$ cat src/rtl/rom_fetch_arbiter.sv
// Round-robin arbiter sharing one single-ported instruction ROM between the IF and LS ports.
// Optional feature macro ROM_ALIGN_CHK_EN: misaligned requests end in a one-cycle ERR state instead of a ROM access.
module rom_fetch_arbiter #(
  parameter int WAIT_STATES = 0,
  parameter int ADDR_W      = 32,
  parameter int DATA_W      = 32
) (
  input  logic              clk,
  input  logic              reset_n,
  input  logic              ifReq_i,
  input  logic [ADDR_W-1:0] ifAddr_i,
  output logic              ifAck_o,
  output logic [DATA_W-1:0] ifData_o,
  output logic              ifValid_o,
  output logic              ifErr_o,
  input  logic              lsReq_i,
  input  logic [ADDR_W-1:0] lsAddr_i,
  output logic              lsAck_o,
  output logic [DATA_W-1:0] lsData_o,
  output logic              lsValid_o,
  output logic              lsErr_o,
  output logic              romReq_o,
  output logic [ADDR_W-1:0] romAddr_o,
  input  logic [DATA_W-1:0] romInst_i,
  input  logic              romOk_i
);

  localparam int CNT_W = (WAIT_STATES > 0) ? $clog2(WAIT_STATES + 1) : 1;
  localparam logic [CNT_W-1:0] CNT_INIT = CNT_W'(WAIT_STATES);

`ifdef ROM_ALIGN_CHK_EN
  typedef enum logic [1:0] {IDLE, ACCESS, ERR} state_t;
`else
  typedef enum logic [1:0] {IDLE, ACCESS} state_t;
`endif

  state_t            r_state;
  state_t            w_nextState;
  logic              r_rrPtr;
  logic              r_owner;
  logic [ADDR_W-1:0] r_addr;
  logic [CNT_W-1:0]  r_count;
  logic              r_ifAck;
  logic              r_lsAck;
  logic              r_ifValid;
  logic              r_lsValid;
  logic [DATA_W-1:0] r_ifData;
  logic [DATA_W-1:0] r_lsData;

  logic              w_grant;
  logic              w_grantLs;
  logic [ADDR_W-1:0] w_grantAddr;
  logic              w_complete;
  logic [DATA_W-1:0] w_cplData;
`ifdef ROM_ALIGN_CHK_EN
  logic              w_errDone;
  logic              r_ifErr;
  logic              r_lsErr;
`endif

  always_ff @(posedge clk or negedge reset_n) begin
    if (!reset_n) begin
      r_state <= IDLE;
    end else begin
      r_state <= w_nextState;
    end
  end

  // r_rrPtr=1 means LS wins the next tie; it flips to the non-owner on every completion.
  always_comb begin
    w_nextState = r_state;
    w_grant     = 1'b0;
    w_grantLs   = 1'b0;
    w_grantAddr = ifAddr_i;
    w_complete  = 1'b0;
    w_cplData   = romInst_i;
`ifdef ROM_ALIGN_CHK_EN
    w_errDone   = 1'b0;
`endif
    case (r_state)
      IDLE: begin
        if (ifReq_i || lsReq_i) begin
          w_grant     = 1'b1;
          w_grantLs   = lsReq_i && (!ifReq_i || r_rrPtr);
          w_grantAddr = w_grantLs ? lsAddr_i : ifAddr_i;
`ifdef ROM_ALIGN_CHK_EN
          w_nextState = (w_grantAddr[1:0] != 2'b00) ? ERR : ACCESS;
`else
          w_nextState = ACCESS;
`endif
        end
      end
      ACCESS: begin
        if ((r_count == '0) && romOk_i) begin
          w_complete  = 1'b1;
          w_nextState = IDLE;
        end
      end
`ifdef ROM_ALIGN_CHK_EN
      ERR: begin
        w_complete  = 1'b1;
        w_errDone   = 1'b1;
        w_cplData   = '0;
        w_nextState = IDLE;
      end
`endif
      default: w_nextState = IDLE;
    endcase
  end

  always_ff @(posedge clk or negedge reset_n) begin
    if (!reset_n) begin
      r_rrPtr   <= 1'b0;
      r_owner   <= 1'b0;
      r_addr    <= '0;
      r_count   <= '0;
      r_ifAck   <= 1'b0;
      r_lsAck   <= 1'b0;
      r_ifValid <= 1'b0;
      r_lsValid <= 1'b0;
      r_ifData  <= '0;
      r_lsData  <= '0;
    end else begin
      r_ifAck   <= w_grant && !w_grantLs;
      r_lsAck   <= w_grant && w_grantLs;
      r_ifValid <= 1'b0;
      r_lsValid <= 1'b0;
      if (w_grant) begin
        r_addr  <= w_grantAddr;
        r_owner <= w_grantLs;
        r_count <= CNT_INIT;
      end else if ((r_state == ACCESS) && (r_count != '0)) begin
        r_count <= r_count - CNT_W'(1);
      end
      if (w_complete) begin
        r_rrPtr <= ~r_owner;
        if (r_owner) begin
          r_lsValid <= 1'b1;
          r_lsData  <= w_cplData;
        end else begin
          r_ifValid <= 1'b1;
          r_ifData  <= w_cplData;
        end
      end
    end
  end

`ifdef ROM_ALIGN_CHK_EN
  always_ff @(posedge clk or negedge reset_n) begin
    if (!reset_n) begin
      r_ifErr <= 1'b0;
      r_lsErr <= 1'b0;
    end else if (w_complete) begin
      if (r_owner) begin
        r_lsErr <= w_errDone;
      end else begin
        r_ifErr <= w_errDone;
      end
    end
  end

  assign ifErr_o = r_ifErr;
  assign lsErr_o = r_lsErr;
`else
  assign ifErr_o = 1'b0;
  assign lsErr_o = 1'b0;
`endif

  assign ifAck_o   = r_ifAck;
  assign lsAck_o   = r_lsAck;
  assign ifValid_o = r_ifValid;
  assign lsValid_o = r_lsValid;
  assign ifData_o  = r_ifData;
  assign lsData_o  = r_lsData;
  assign romReq_o  = (r_state == ACCESS);
  assign romAddr_o = r_addr;

endmodule

$ cat config.mk
export PLATFORM = asap7
export DESIGN_NAME = rom_fetch_arbiter
export DESIGN_NICKNAME = d
export VERILOG_FILES = /design/src/rtl/rom_fetch_arbiter.sv
export SDC_FILE = /design/constraint.sdc
export NUM_CORES = 1
export LEC_CHECK = 0
export ABC_AREA = 1
export BUFFER_PORTS_ARGS = -buffer_cell BUFx4_ASAP7_75t_R
export CAP_MARGIN = 20
export CELL_PAD_IN_SITES_DETAIL_PLACEMENT = 1
export CELL_PAD_IN_SITES_GLOBAL_PLACEMENT = 1
export CORE_MARGIN = 1
export CORE_UTILIZATION = 41
export CORNER = TC
export DETAILED_ROUTE_END_ITERATION = 6
export PLACE_DENSITY = 0.95
export SYNTH_ARGS = -nofsm -noshare
export SYNTH_HDL_FRONTEND = slang
export SYNTH_SLANG_ARGS = --single-unit
$ cat constraint.sdc
# times in ps, capacitances in fF
create_clock -name clk -period 240 [get_ports clk]
set_input_delay 24 -clock clk [delete_from_list [all_inputs] [get_ports clk]]
set_output_delay 24 -clock clk [all_outputs]
set_load 5 [all_outputs]
Yosys cells after proc, flatten, opt, wreduce, memory -nomap -nowiden
Cells that the tools add are included.

Flip-flop bits (word level): 105. Bits in latches: 0. RAM bits: 0. ROM bits: 0. Input port bits: 101. Output and inout bits: 103. Word-level logic and storage cells: 49. Memories kept: 0.

Add/sub/neg operators: 1. $mul: 0. Div/mod/pow operators: 0. Order comparisons: 0. Eq/ne operators: 3. Shift-type cells: 0. Muxes and demuxes: 18. Bitwise logic cells: 2. Reductions and logical operators: 14.

Operators by type and width (number): $mux W32 (3); $mux W1 (12); $reduce_and A2 Y1 (3); $logic_and A1 B1 Y1 (5); $mux W2 (2); $pmux W2 S2 (1); $eq A2 B1 Y1 const B (1); $logic_not A1 Y1 (2); $logic_not A2 Y1 (1); $logic_or A1 B1 Y1 (2); $ne A2 B1 Y1 const B (1); $ne A2 B2 Y1 const B (1); $not A1 Y1 (2); $reduce_bool A2 Y1 (1); $sub A1 B1 Y1 const B (1).

Longest topological paths before layout
Gate-level depths: netlist (run 1).

Depth after elaboration: 7. Depth in mapped cells: 7. Mapped depth without buffers: 5.

Least setup slack after synthesis (run 1)
OpenSTA, ideal clock, no wires.

Kind: register to register. From: register r_rrPtr. To: register r_addr[10], in the netlist romAddr_o[10]. Data arrival time: 195.7 ps. Required time: 217.4 ps. Slack: 21.7 ps. Cell stages (with the launch flop): 7. Clock period less this slack: 218.3 ps. Cells stage by stage: DFFASRHQNx1 -> NAND2x2 -> INVx1 -> NOR2x2 -> BUFx3 -> NAND2x1 -> AOI21x1.

Word-level cells in the longest chain between the ends: 5.

Ends and longest elaborated chain: start: declaration (RTL line 39) `logic r_rrPtr;`; start signal: assignment (RTL line 136) `r_rrPtr <= ~r_owner;`; $logic_or A1 B1 Y1 (RTL line 84) `w_grantLs = lsReq_i && (!ifReq_i || r_rrPtr);`; $logic_and A1 B1 Y1 (RTL line 84); $mux W32 (RTL line 85) `w_grantAddr = w_grantLs ? lsAddr_i : ifAddr_i;`; $mux W32 (RTL line 82) `if (ifReq_i || lsReq_i) begin`; $mux W32 (RTL line 80) `case (r_state)`; end signal: assignment (RTL line 129) `r_addr <= w_grantAddr;`; end: declaration (RTL line 41) `logic [ADDR_W-1:0] r_addr;`.

No other way between the ends. A chain may end at the register's enable or synchronous reset.

Worst setup path after layout (run 1)
From: register r_rrPtr. To: register r_addr[29], in the netlist romAddr_o[29].

Same word-level chain as after synthesis.

==> summary.md, run 1 <==
| Metric | Value |
|---|---|
| Chip width | `~16 µm` |
| Synth top area share | `48.86%` |
| Distinct cells, synth | `23` |
| Required time of the critical path | `288 ps` |
| Syn avg cell area | `0.1408 µm²` |
| Slew Limit Fails | `0` |
| Antenna cell count | `0` |
| Setup TNS Final | `-0.05834 ps` |
| CP cell instances | `NAND2x2 -> INVx1 -> BUFx3 -> NOR3x1 -> NOR2x1 -> NAND2x1` |
| Period utilization | `100.0%` |
| Htree depth | `3` |
| I/O pin total | `204` |
| Drt wl/cell | `2.441 µm` |
| Non-Filler Instances | `1,161` |
| Core ar. | `192.6 µm²` |
| Clock Skew | `approximately 4.5 ps` |
| Commonest non-fill, non-tap cell in the layout | `BUFx4` |
| MaxCap Viol Count | `0` |
| Arr. time, crit path | `289 ps` |
| DRC viols | `0` |
| Final net count | `roughly 1,200` |
| Setup CP Type | `register to register` |
| Cell taking the most area after synthesis | `DFFASRHQNx1` |
| DR vias | `7,358` |
| Die H | `16.03 µm` |
| Crit path max fanout | `11` |
| DP HPWL | `roughly 1500 µm` |
| Starting Density | `41.90%` |
| Run status | `finished, violations left` |
| Setup violations, final | `1` |
| First-pass GRT wire length | `3852 µm` |
| GPL Wtd Cong | `about 0.55` |
| Top FF cell, synth | `DFFASRHQNx1` |
| CTS tree | `done` |
| Die ar. | `256.9 µm²` |
| Post-route ant nets | `0` |
| Layout area overhead | `53.05%` |
| 1st-iter DRT viols | `73` |
| Most frequent cells in the layout | `BUFx4 (210), BUFx2 (176), INVx1 (146)` |
| IO Port Bufs | `201` |
| # rows | `51` |
| P_leak | `~90 nW` |
| Minimum clock period | `240.1 ps` |
| Vias in the first global route | `~7,000` |
| Total power | `0.003407 W` |
| Top delay family on crit path | `simple AND/OR/NAND/NOR gates` |
| Worst setup SP type | `register` |
| Avg Vias per Cell | `~6.3` |
| Tightest Pin Transition | `180.9 ps` |
| Hold crit path type | `primary input to register` |
| Final hold violation count | `0` |
| Power Density | `about 28,000 mW/mm²` |
| Share of synthesized registers carrying an async set or reset | `100.0%` |
| Failing checks | `setup timing` |
| Post-Synthesis Cells | `573` |
| CP Buf/Inv Count | `2` |
| Slowest cell on crit path | `DFFASRHQNx1` |
| Fin area | `approximately 120 µm²` |
| Layout cell share with drive strength beyond 1 | `43.72%` |
| Final wirelength | `between 2000 and 3000 µm` |
| Cell count after placement | `slightly below 1,000` |
| Mapped Area | `80.69 µm²` |
| Sink Count | `104` |
| Maximum vdd drop | `6973 µV` |
| Unrepaired setup endpoints after global routing | `yes` |
| Leading post-synthesis cells by cell area | `DFFASRHQNx1 (49%), OAI21x1 (19%), INVx1 (7.9%)` |
| Largest net degree at the start of global routing | `65` |
| Worst-Skew Late Latency | `~66 ps` |
| Synth warn | `1` |
| Fmax | `~4200 MHz` |
| GRT overflow | `0` |
| Clock transition at path regs | `31 ps` |
| Slew headroom | `43.46%` |
| CTS root buffer | `BUFx4` |
| CP max stage delay | `78 ps` |
| Global-route usage over all layers | `11.86%` |
| Final core occ | `between 60% and 70%` |
| Sequential fraction of the synthesis area | `48.86%` |
| Final WS setup | `-0.05834 ps` |
| Seq cells post-synth | `104` |
| Endpoint type of the worst setup path | `register` |
| Drt first pass iters | `4` |
| CTS max path bufs | `2` |
| Number of buffers created by CTS | `9` |
| Post-DP Area | `108.0 µm²` |
[synthesized netlist by cell type (2+ instances only)]
| cell | instances |
|---|---|
| AND2x2 | 33 |
| AOI21x1 | 44 |
| BUFx2 | 8 |
| BUFx3 | 18 |
| BUFx6f | 8 |
| DFFASRHQNx1 | 104 |
| INVx1 | 146 |
| INVx2 | 2 |
| NAND2x1 | 44 |
| NAND2x2 | 4 |
| NOR2x1 | 11 |
| NOR3x1 | 11 |
| OAI21x1 | 130 |
[stage by stage]
stage	setup WS, ps	hold WS (ps)
after floorplan	21.71	2.837
after global placement	0.3164	45.98
after detailed placement	-8.406	44.79
after CTS	4.056	0.07112
after global routing	-3.976	-0.4740
final	-0.05834	3.131
[power by group]
group	switching, W	leakage, nW	internal [W]	total, W
sequential	0.000104	17.9	0.000847	0.000951
clock	0.000168	2.34	0.000137	0.000305
combinational	0.00132	69.1	0.000830	0.00215
[metal layers]
metal / GRT usage [%] / vias to the layer above / routed length (µm) / share of wire, %
M7: 0 / - / 0 / 0
M6: 0 / 0 / 0 / 0
M5: 3.108 / 0 / 101 / 3.6
M4: 4.915 / 111 / 303 / 11
M3: 25.98 / 570 / 1491 / 53
M2: 23.55 / 4100 / 938 / 33
M1: - / 2577 / - / -
[cell families after synthesis]
family | share of synthesized area, %
other | 0.1084
flip-flops | 48.86
buffers and inverters | 12.67
AND/OR/NAND/NOR | 13.10
AO/OA/AOI/OAI | 25.26
[tightest hold or removal path, stage by stage]
cell     delay, ps
BUFx4           22
INVx1           11
NOR3x1          14
NOR2x1          10
NAND2x1          8
[final timing paths]
path	from	end	slack (ps)	depth (start not counted)
setup reg to reg	r_rrPtr	romAddr_o[29]	-0.06	6
hold reg to reg	ifData_o[7]	ifData_o[7]	64	3
hold / removal	lsAddr_i[24]	romAddr_o[24]	3	5
setup / recovery	r_rrPtr	romAddr_o[29]	-0.06	6
min in group asynchronous	reset_n	lsData_o[19]	9	4
max in group asynchronous	reset_n	r_count	150	4
[area by class of cell]
type                       instances  area (µm²)
clock buffer                      15       1.793
clock inverter                     1     0.08748
fill                            1517       69.09
inverter                         150       6.663
multi-input combinational        281       31.07
sequential                       104       39.42
tap                              102       2.974
tie                              106       4.636
timing repair buffer             402       36.84
[repair_timing]
item                                    4_1_cts  5_1_grt
setup buffers                                 2        4
hold endpoints to repair                    135       23
hold buffers                                159       16
resized for setup                             0        5
endpoints found under the setup margin       27       18
gates cloned                                  0        0
pin swaps                                     0        2
[flip-flops by register name, summed over array words and instances (netlist names)]
register	flops
r_count	1
lsValid_o	1
lsData_o	32
ifAck_o	1
lsAck_o	1
ifValid_o	1
romAddr_o	32
r_rrPtr	1
r_state	1
r_owner	1
ifData_o	32
(Power assumes the default switching activity.)
==> inputs of run 2 (changes only) <==
- CORE_UTILIZATION: 41 -> 25
- PLACE_DENSITY: 0.95 -> 0.68
- SKIP_CTS_REPAIR_TIMING: unset -> 1
==> run 2 against run 1 <==
The flow now finishes without violations. Total power fell by 3.3%. Sequential cell count did not move. Setup slack improved by 8.6 ps. Die area rose by 55%. Utilization fell by 25 points. Cell count rose by 3.2%. First-iteration DRC count rose by 19%. Non-clock buffer count rose by 7. Largest cell class unchanged. Largest power group unchanged.
==> summary.md, run 2 (same netlist as run 1, synthesis figures left out) <==
| Metric | Value |
|---|---|
| Int Pwr | `0.001754 W (was 0.001814 W)` |
| I/O pin total | `204 (unchanged)` |
| Clock Power Share | `9.0% (about the same)` |
| Number of buffers created by CTS | `9 (unchanged)` |
| Worst setup SP type | `register (unchanged)` |
| Worst R2R End | `romAddr_o[15] (was romAddr_o[29])` |
| Layout area overhead | `54.66% (was 53.05%)` |
| Multi-input logic area | `30.95 µm² (was 31.07 µm²)` |
| Endpoint type of the worst setup path | `register (unchanged)` |
| DP HPWL | `1528 µm (was 1509 µm)` |
| NetSw | `0.001540 W (was 0.001593 W)` |
| Die H | `19.97 µm (was 16.03 µm)` |
| GPL Wtd Cong | `0.5329 (was 0.5484)` |
| Maximum vdd drop | `7797 µV (was 6973 µV)` |
| Fin area | `124.8 µm² (was 123.5 µm²)` |
| Drt wl/cell | `1.908 µm (was 2.441 µm)` |
| Worst R2R Start | `r_rrPtr (unchanged)` |
| Flop2flop setup slack | `9 ps (was -0.06 ps)` |
| Fmax | `4321 MHz (was 4166 MHz)` |
| P_leak | `89.13 nW (was 89.40 nW)` |
| Run status | `complete, no violations (was finished, violations left)` |
| Slew Limit Fails | `0 (unchanged)` |
| Combinational power share | `62.7% (was 63.1%)` |
| Vias in the first global route | `5,851 (was 6,994)` |
| Final core occ | `39.06% (was 64.12%)` |
| Final net count | `1,162 (was 1,155)` |
| Avg Vias per Cell | `5.659 (was 6.338)` |
| Power Density | `26,390 mW/mm² (was 27,590 mW/mm²)` |
| Post-DP Area | `109.2 µm² (was 108.0 µm²)` |
| MaxCap Viol Count | `0 (unchanged)` |
| Switch share | `46.75% (was 46.74%)` |
| Layout cell share with drive strength beyond 1 | `43.90% (was 43.72%)` |
| First-pass GRT wire length | `3159 µm (was 3852 µm)` |
| Clock transition at path regs | `34 ps (was 31 ps)` |
| Largest net degree at the start of global routing | `65 (unchanged)` |
| Arr. time, crit path | `283 ps (was 289 ps)` |
| Minimum clock period | `231.4 ps (was 240.1 ps)` |
| Tightest Pin Transition | `135.6 ps (was 180.9 ps)` |
| IO Port Bufs | `201 (unchanged)` |
| Unrepaired setup endpoints after global routing | `yes (unchanged)` |
| Setup CP Type | `register to register (unchanged)` |
| Die ar. | `398.6 µm² (was 256.9 µm²)` |
| Power share of the sequential group | `28.3% (was 27.9%)` |
| Clock Skew | `4.983 ps (was 4.489 ps)` |
| Final hold violation count | `0 (unchanged)` |
| Register cell area after layout | `39.42 µm² (unchanged)` |
| Final wirelength | `2286 µm (was 2834 µm)` |
| 1st-iter DRT viols | `87 (was 73)` |
| Core ar. | `319.5 µm² (was 192.6 µm²)` |
| Chip width | `19.97 µm (was 16.03 µm)` |
| Final WS setup | `8.581 ps (was -0.05834 ps)` |
| DRC viols | `0 (unchanged)` |
| Htree depth | `3 (unchanged)` |
| FF-to-FF path depth | `6 (unchanged)` |
| DR vias | `6,779 (was 7,358)` |
| Antenna cell count | `0 (unchanged)` |
| Hold slack | `3.080 ps (was 3.131 ps)` |
| Setup violations, final | `0 (was 1)` |
| Required time of the critical path | `291 ps (was 288 ps)` |
| Global-route usage over all layers | `6.254% (was 11.86%)` |
| Total power | `0.003293 W (was 0.003407 W)` |
| Drt first pass iters | `3 (was 4)` |
| Most frequent cells in the layout | `BUFx4 (210), BUFx2 (185), INVx1 (146) (was BUFx4 (210), BUFx2 (176), INVx1 (146))` |
| Post-route ant nets | `0 (unchanged)` |
| GRT overflow | `0 (unchanged)` |
| Filler Cells Inserted | `1,992 (was 1,517)` |
| Period utilization | `96.42% (was 100.0%)` |
| Worst-Skew Late Latency | `68 ps (was 66 ps)` |
| CTS max path bufs | `2 (unchanged)` |
| Sink Count | `104 (unchanged)` |
| Commonest non-fill, non-tap cell in the layout | `BUFx4 (unchanged)` |
| Crit path max fanout | `23 (was 11)` |
| Hold crit path type | `primary input to asynchronous set/reset pin (was primary input to register)` |
| CTS root buffer | `BUFx4 (unchanged)` |
| # rows | `66 (was 51)` |
| Post-Place Worst Slack | `15.97 ps (was -8.406 ps)` |
| CTS tree | `done (unchanged)` |
| Slew headroom | `57.61% (was 43.46%)` |
| Starting Density | `25.26% (was 41.90%)` |
## run 2: cell types whose count changed in the layout (fill, tap and decap cells not counted), sizes merged
cell,before,now
BUF,417,419
INV,151,154
CKINVDC,0,2
## run 2: critical path, stage by stage, from the launching register on
cell         delay, ps
DFFASRHQNx1         80
NAND2x2             26
INVx1               22
NOR2x2              13
BUFx10              29
NAND2x1             19
AOI21x1             15
## run 2: power by group through the flow
stage	registers (W)	logic (W)	clock network, W
after floorplan	0.000938	0.00143	0
after global placement	0.000949	0.00202	0
after detailed placement	0.000951	0.00203	0
after CTS	0.000934	0.00203	0.000304
after global routing	0.000945	0.00216	0.000317
final	0.000933	0.00207	0.000295
## run 2: worst max-delay path by stage
stage / start / to / slack (ps)
floorplan: r_rrPtr / romAddr_o[10] / 22
global placement: r_rrPtr / romAddr_o[14] / 17
detailed placement: r_rrPtr / romAddr_o[10] / 16
CTS: r_state[0] / romReq_o / 6
global route: r_state[0] / ifData_o[1] / -0.07
finish: r_rrPtr / romAddr_o[15] / 9
## run 2: routing by layer
| metal | global-route usage, % | wire, µm | vias up |
|---|---|---|---|
| M1 | - | - | 2591 |
| M2 | 14.40 | 928 | 3730 |
| M3 | 11.11 | 1051 | 365 |
| M4 | 3.715 | 230 | 93 |
| M5 | 1.671 | 75 | 0 |
| M6 | 0 | 0 | 0 |
| M7 | 0 | 0 | - |
## run 2: area by class of cell
cell class	instances	share of cell area, %
Timing Repair Buffer	409	29.75
Inverter	150	5.339
Sequential cell	104	31.59
Clock inverter	6	0.8179
Clock buffer	10	0.8996
Multi-Input combinational cell	281	24.80
Tap cell	132	3.084
Tie cell	106	3.715
## run 2: stage by stage
stage	std cells	TNS (ps)
global route	1198	-0.07322
CTS	1013	0
floorplan	677	0
finish	1198	0
detailed placement	997	0
global placement	997	0
==> inputs of run 3 (changes only) <==
- ABC_AREA: 1 -> unset
==> run 3 against run 2 <==
Highest routed layer is now M7. Total power shrank 33%. Global-route usage up 1.0 points. Die area down 6.5%. Setup slack worse by 6.8 ps. Critical endpoint is now romReq_o. Clock power is 2% higher. Maximum frequency decreased by 2.9%.
==> summary.md, run 3 <==
| Metric | Value |
|---|---|
| Mapped Area | `74.84 µm² (was 80.69 µm²)` |
| Core ar. | `293.0 µm² (was 319.5 µm²)` |
| Global route hottest layer | `M2 (unchanged)` |
| Tightest Pin Transition | `97.98 ps (was 135.6 ps)` |
| Worst setup SP type | `register (unchanged)` |
| I/O pin total | `204 (unchanged)` |
| Final wirelength | `2363 µm (was 2286 µm)` |
| Final hold violation count | `0 (unchanged)` |
| Synth top area share | `52.68% (was 48.86%)` |
| P_leak | `80.31 nW (was 89.13 nW)` |
| Drt first pass iters | `4 (was 3)` |
| Drt wl/cell | `2.312 µm (was 1.908 µm)` |
| Global-route usage over all layers | `7.270% (was 6.254%)` |
| CP max stage delay | `70 ps (was 80 ps)` |
| GRT M2 Usage | `15.25% (was 14.40%)` |
| DRC viols | `0 (unchanged)` |
| Total power | `0.002218 W (was 0.003293 W)` |
| GPL Wtd Cong | `0.5458 (was 0.5329)` |
| Period utilization | `99.28% (was 96.42%)` |
| Die ar. | `372.5 µm² (was 398.6 µm²)` |
| M4 Usage GRT | `2.288% (was 3.715%)` |
| M3 usage | `13.98% (was 11.11%)` |
| Layout cell share with drive strength beyond 1 | `46.32% (was 43.90%)` |
| Cell taking the most area after synthesis | `DFFASRHQNx1 (unchanged)` |
| DP HPWL | `1594 µm (was 1528 µm)` |
| Hold crit path type | `primary input to register (was primary input to asynchronous set/reset pin)` |
| Slew Limit Fails | `0 (unchanged)` |
| Fmax | `4197 MHz (was 4321 MHz)` |
| Number of buffers created by CTS | `9 (unchanged)` |
| Clock Skew | `4.149 ps (was 4.983 ps)` |
| Run status | `complete, no violations (unchanged)` |
| CP dominant cell by count | `BUFx12f` |
| Starting Density | `25.54% (was 25.26%)` |
| Layout area overhead | `47.69% (was 54.66%)` |
| CTS max path bufs | `2 (unchanged)` |
| Minimum clock period | `238.3 ps (was 231.4 ps)` |
| Power Density | `20,070 mW/mm² (was 26,390 mW/mm²)` |
| # rows | `63 (was 66)` |
| Top FF cell, synth | `DFFASRHQNx1 (unchanged)` |
| Arr. time, crit path | `214 ps (was 283 ps)` |
| Commonest cells in the netlist | `INVx1 (105), DFFASRHQNx1 (104), AND5x1 (63), OR3x1 (42), AO21x2 (41) (was INVx1 (146), OAI21x1 (130), DFFASRHQNx1 (104), AOI21x1 (44), NAND2x1 (44))` |
| Synth warn | `1 (unchanged)` |
| MaxCap Viol Count | `0 (unchanged)` |
| DR vias | `6,606 (was 6,779)` |
| Setup violations, final | `0 (unchanged)` |
| Sequential fraction of the synthesis area | `52.68% (was 48.86%)` |
| IO Port Bufs | `201 (unchanged)` |
| Slowest cell on crit path | `DFFASRHQNx1 (unchanged)` |
| Syn avg cell area | `0.1462 µm² (was 0.1408 µm²)` |
| Count leader, synth | `INVx1 (unchanged)` |
| Unrepaired setup endpoints after global routing | `yes (unchanged)` |
| Worst-Skew Late Latency | `67 ps (was 68 ps)` |
| Final net count | `993 (was 1,162)` |
| Distinct cells, synth | `29 (was 23)` |
| Sink Count | `104 (unchanged)` |
| Largest net degree at the start of global routing | `65 (unchanged)` |
| Htree depth | `3 (unchanged)` |
| CP cell instances | `BUFx6f -> INVx6 -> BUFx12f -> BUFx12f (was NAND2x2 -> INVx1 -> NOR2x2 -> BUFx10 -> NAND2x1 -> AOI21x1)` |
| Seq cells post-synth | `104 (unchanged)` |
| Share of synthesized registers carrying an async set or reset | `100.0% (unchanged)` |
| Die H | `19.30 µm (was 19.97 µm)` |
| Clock transition at path regs | `30 ps (was 34 ps)` |
| Commonest non-fill, non-tap cell in the layout | `BUFx4 (unchanged)` |
| Endpoint type of the worst setup path | `output pin (was register)` |
| Maximum vdd drop | `6365 µV (was 7797 µV)` |
| First-pass GRT wire length | `3340 µm (was 3159 µm)` |
| CP Buf/Inv Count | `4 (was 2)` |
| CTS tree | `done (unchanged)` |
| GRT overflow | `0 (unchanged)` |
| Crit path max fanout | `6 (was 23)` |
| Post-route ant nets | `0 (unchanged)` |
| Avg Vias per Cell | `6.464 (was 5.659)` |
| CTS root buffer | `BUFx4 (unchanged)` |
| Setup CP Type | `register to output pin (was register to register)` |
| Antenna cell count | `0 (unchanged)` |
| Chip width | `19.30 µm (was 19.97 µm)` |
| Multi-input logic area | `25.62 µm² (was 30.95 µm²)` |
| Most frequent cells in the layout | `BUFx4 (211), INVx1 (105), DFFASRHQNx1 (104), TIEHIx1 (104), BUFx2 (78) (was BUFx4 (210), BUFx2 (185), INVx1 (146))` |
| Post-Synthesis Cells | `512 (was 573)` |
| Top delay family on crit path | `buffers and inverters (was flip-flops)` |
| 1st-iter DRT viols | `197 (was 87)` |
| Leading post-synthesis cells by cell area | `DFFASRHQNx1 (53%), AND5x1 (9.8%), INVx1 (6.1%) (was DFFASRHQNx1 (49%), OAI21x1 (19%), INVx1 (7.9%))` |
| Setup TNS Final | `0 ps (unchanged)` |
| Slew headroom | `69.38% (was 57.61%)` |
| Required time of the critical path | `216 ps (was 291 ps)` |
| Filler Cells Inserted | `1,802 (was 1,992)` |
| Register cell area after layout | `39.42 µm² (unchanged)` |
| Vias in the first global route | `6,060 (was 5,851)` |
[run 3: cell types whose count changed after synthesis, moves of 24 or more]
cell and change:
AND5x1 +63, AOI21x1 -43, BUFx2 +24, OR3x1 +42, OAI21x1 -129, INVx1 -41, AO21x2 +41
[run 3: layer usage]
layer | vias up | wire length, µm
M4 | 157 | 193
M3 | 414 | 1125
M1 | 2416 | -
M6 | 2 | 0
M2 | 3615 | 842
M5 | 2 | 198
M7 | - | 2
[run 3: worst min-delay path: cells and delay by family]
family / cells / cell delay [ps]
simple gates: 1 / 24
buf+inv: 1 / 23
compound gates: 1 / 19
[run 3: final cells by class]
class | count | area share (%)
Clock buffer | 12 | 1.359
Clock inverter | 3 | 0.2506
Inverter | 108 | 4.379
Multi-Input combinational cell | 247 | 23.18
Sequential cell | 104 | 35.67
Tap cell | 126 | 3.324
Tie cell | 106 | 4.195
Timing Repair Buffer | 316 | 27.65
[run 3: cells by family (layout without fill, tap and decap cells)]
group	after synthesis	in the layout	synth area share (%)
other cells	2	106	0.1169
buf+inv	159	439	12.97
simple gates	146	146	19.79
compound gates	101	101	14.44
flops	104	104	52.68
[run 3: report_power, final]
part           internal [W]  switching, W  leakage, nW
combinational      0.000536      0.000627         60.2
sequential         0.000690     0.0000630         17.9
clock              0.000124      0.000178         2.26
total               0.00135      0.000868         80.3
[run 3: worst paths after layout]
kind / start / end / slack [ps] / depth (start not counted)
setup / recovery: r_state[0] / romReq_o / 2 / 4
hold / removal: romInst_i[30] / lsData_o[30] / 5 / 3
setup reg to reg: r_state[0] / romAddr_o[13] / 6 / 6
hold reg to reg: lsData_o[13] / lsData_o[13] / 68 / 2
max in group asynchronous: reset_n / ifData_o[19] / 186 / 4
min in group asynchronous: reset_n / lsData_o[18] / 10 / 4
[run 3: through the flow]
step                instance area (µm²)  setup slack (ps)  instances  hold slack [ps]  util, %
floorplan                         79.39             33.25        616            2.837        -
global placement                  101.6             13.10        918            37.30    34.67
detailed placement                101.6             11.15        918            38.11    34.67
CTS                               103.4            -45.75        933           -41.55    35.28
global route                      110.5            -7.556       1022           0.3083    37.72
finish                            110.5             1.739       1022            4.559    37.72
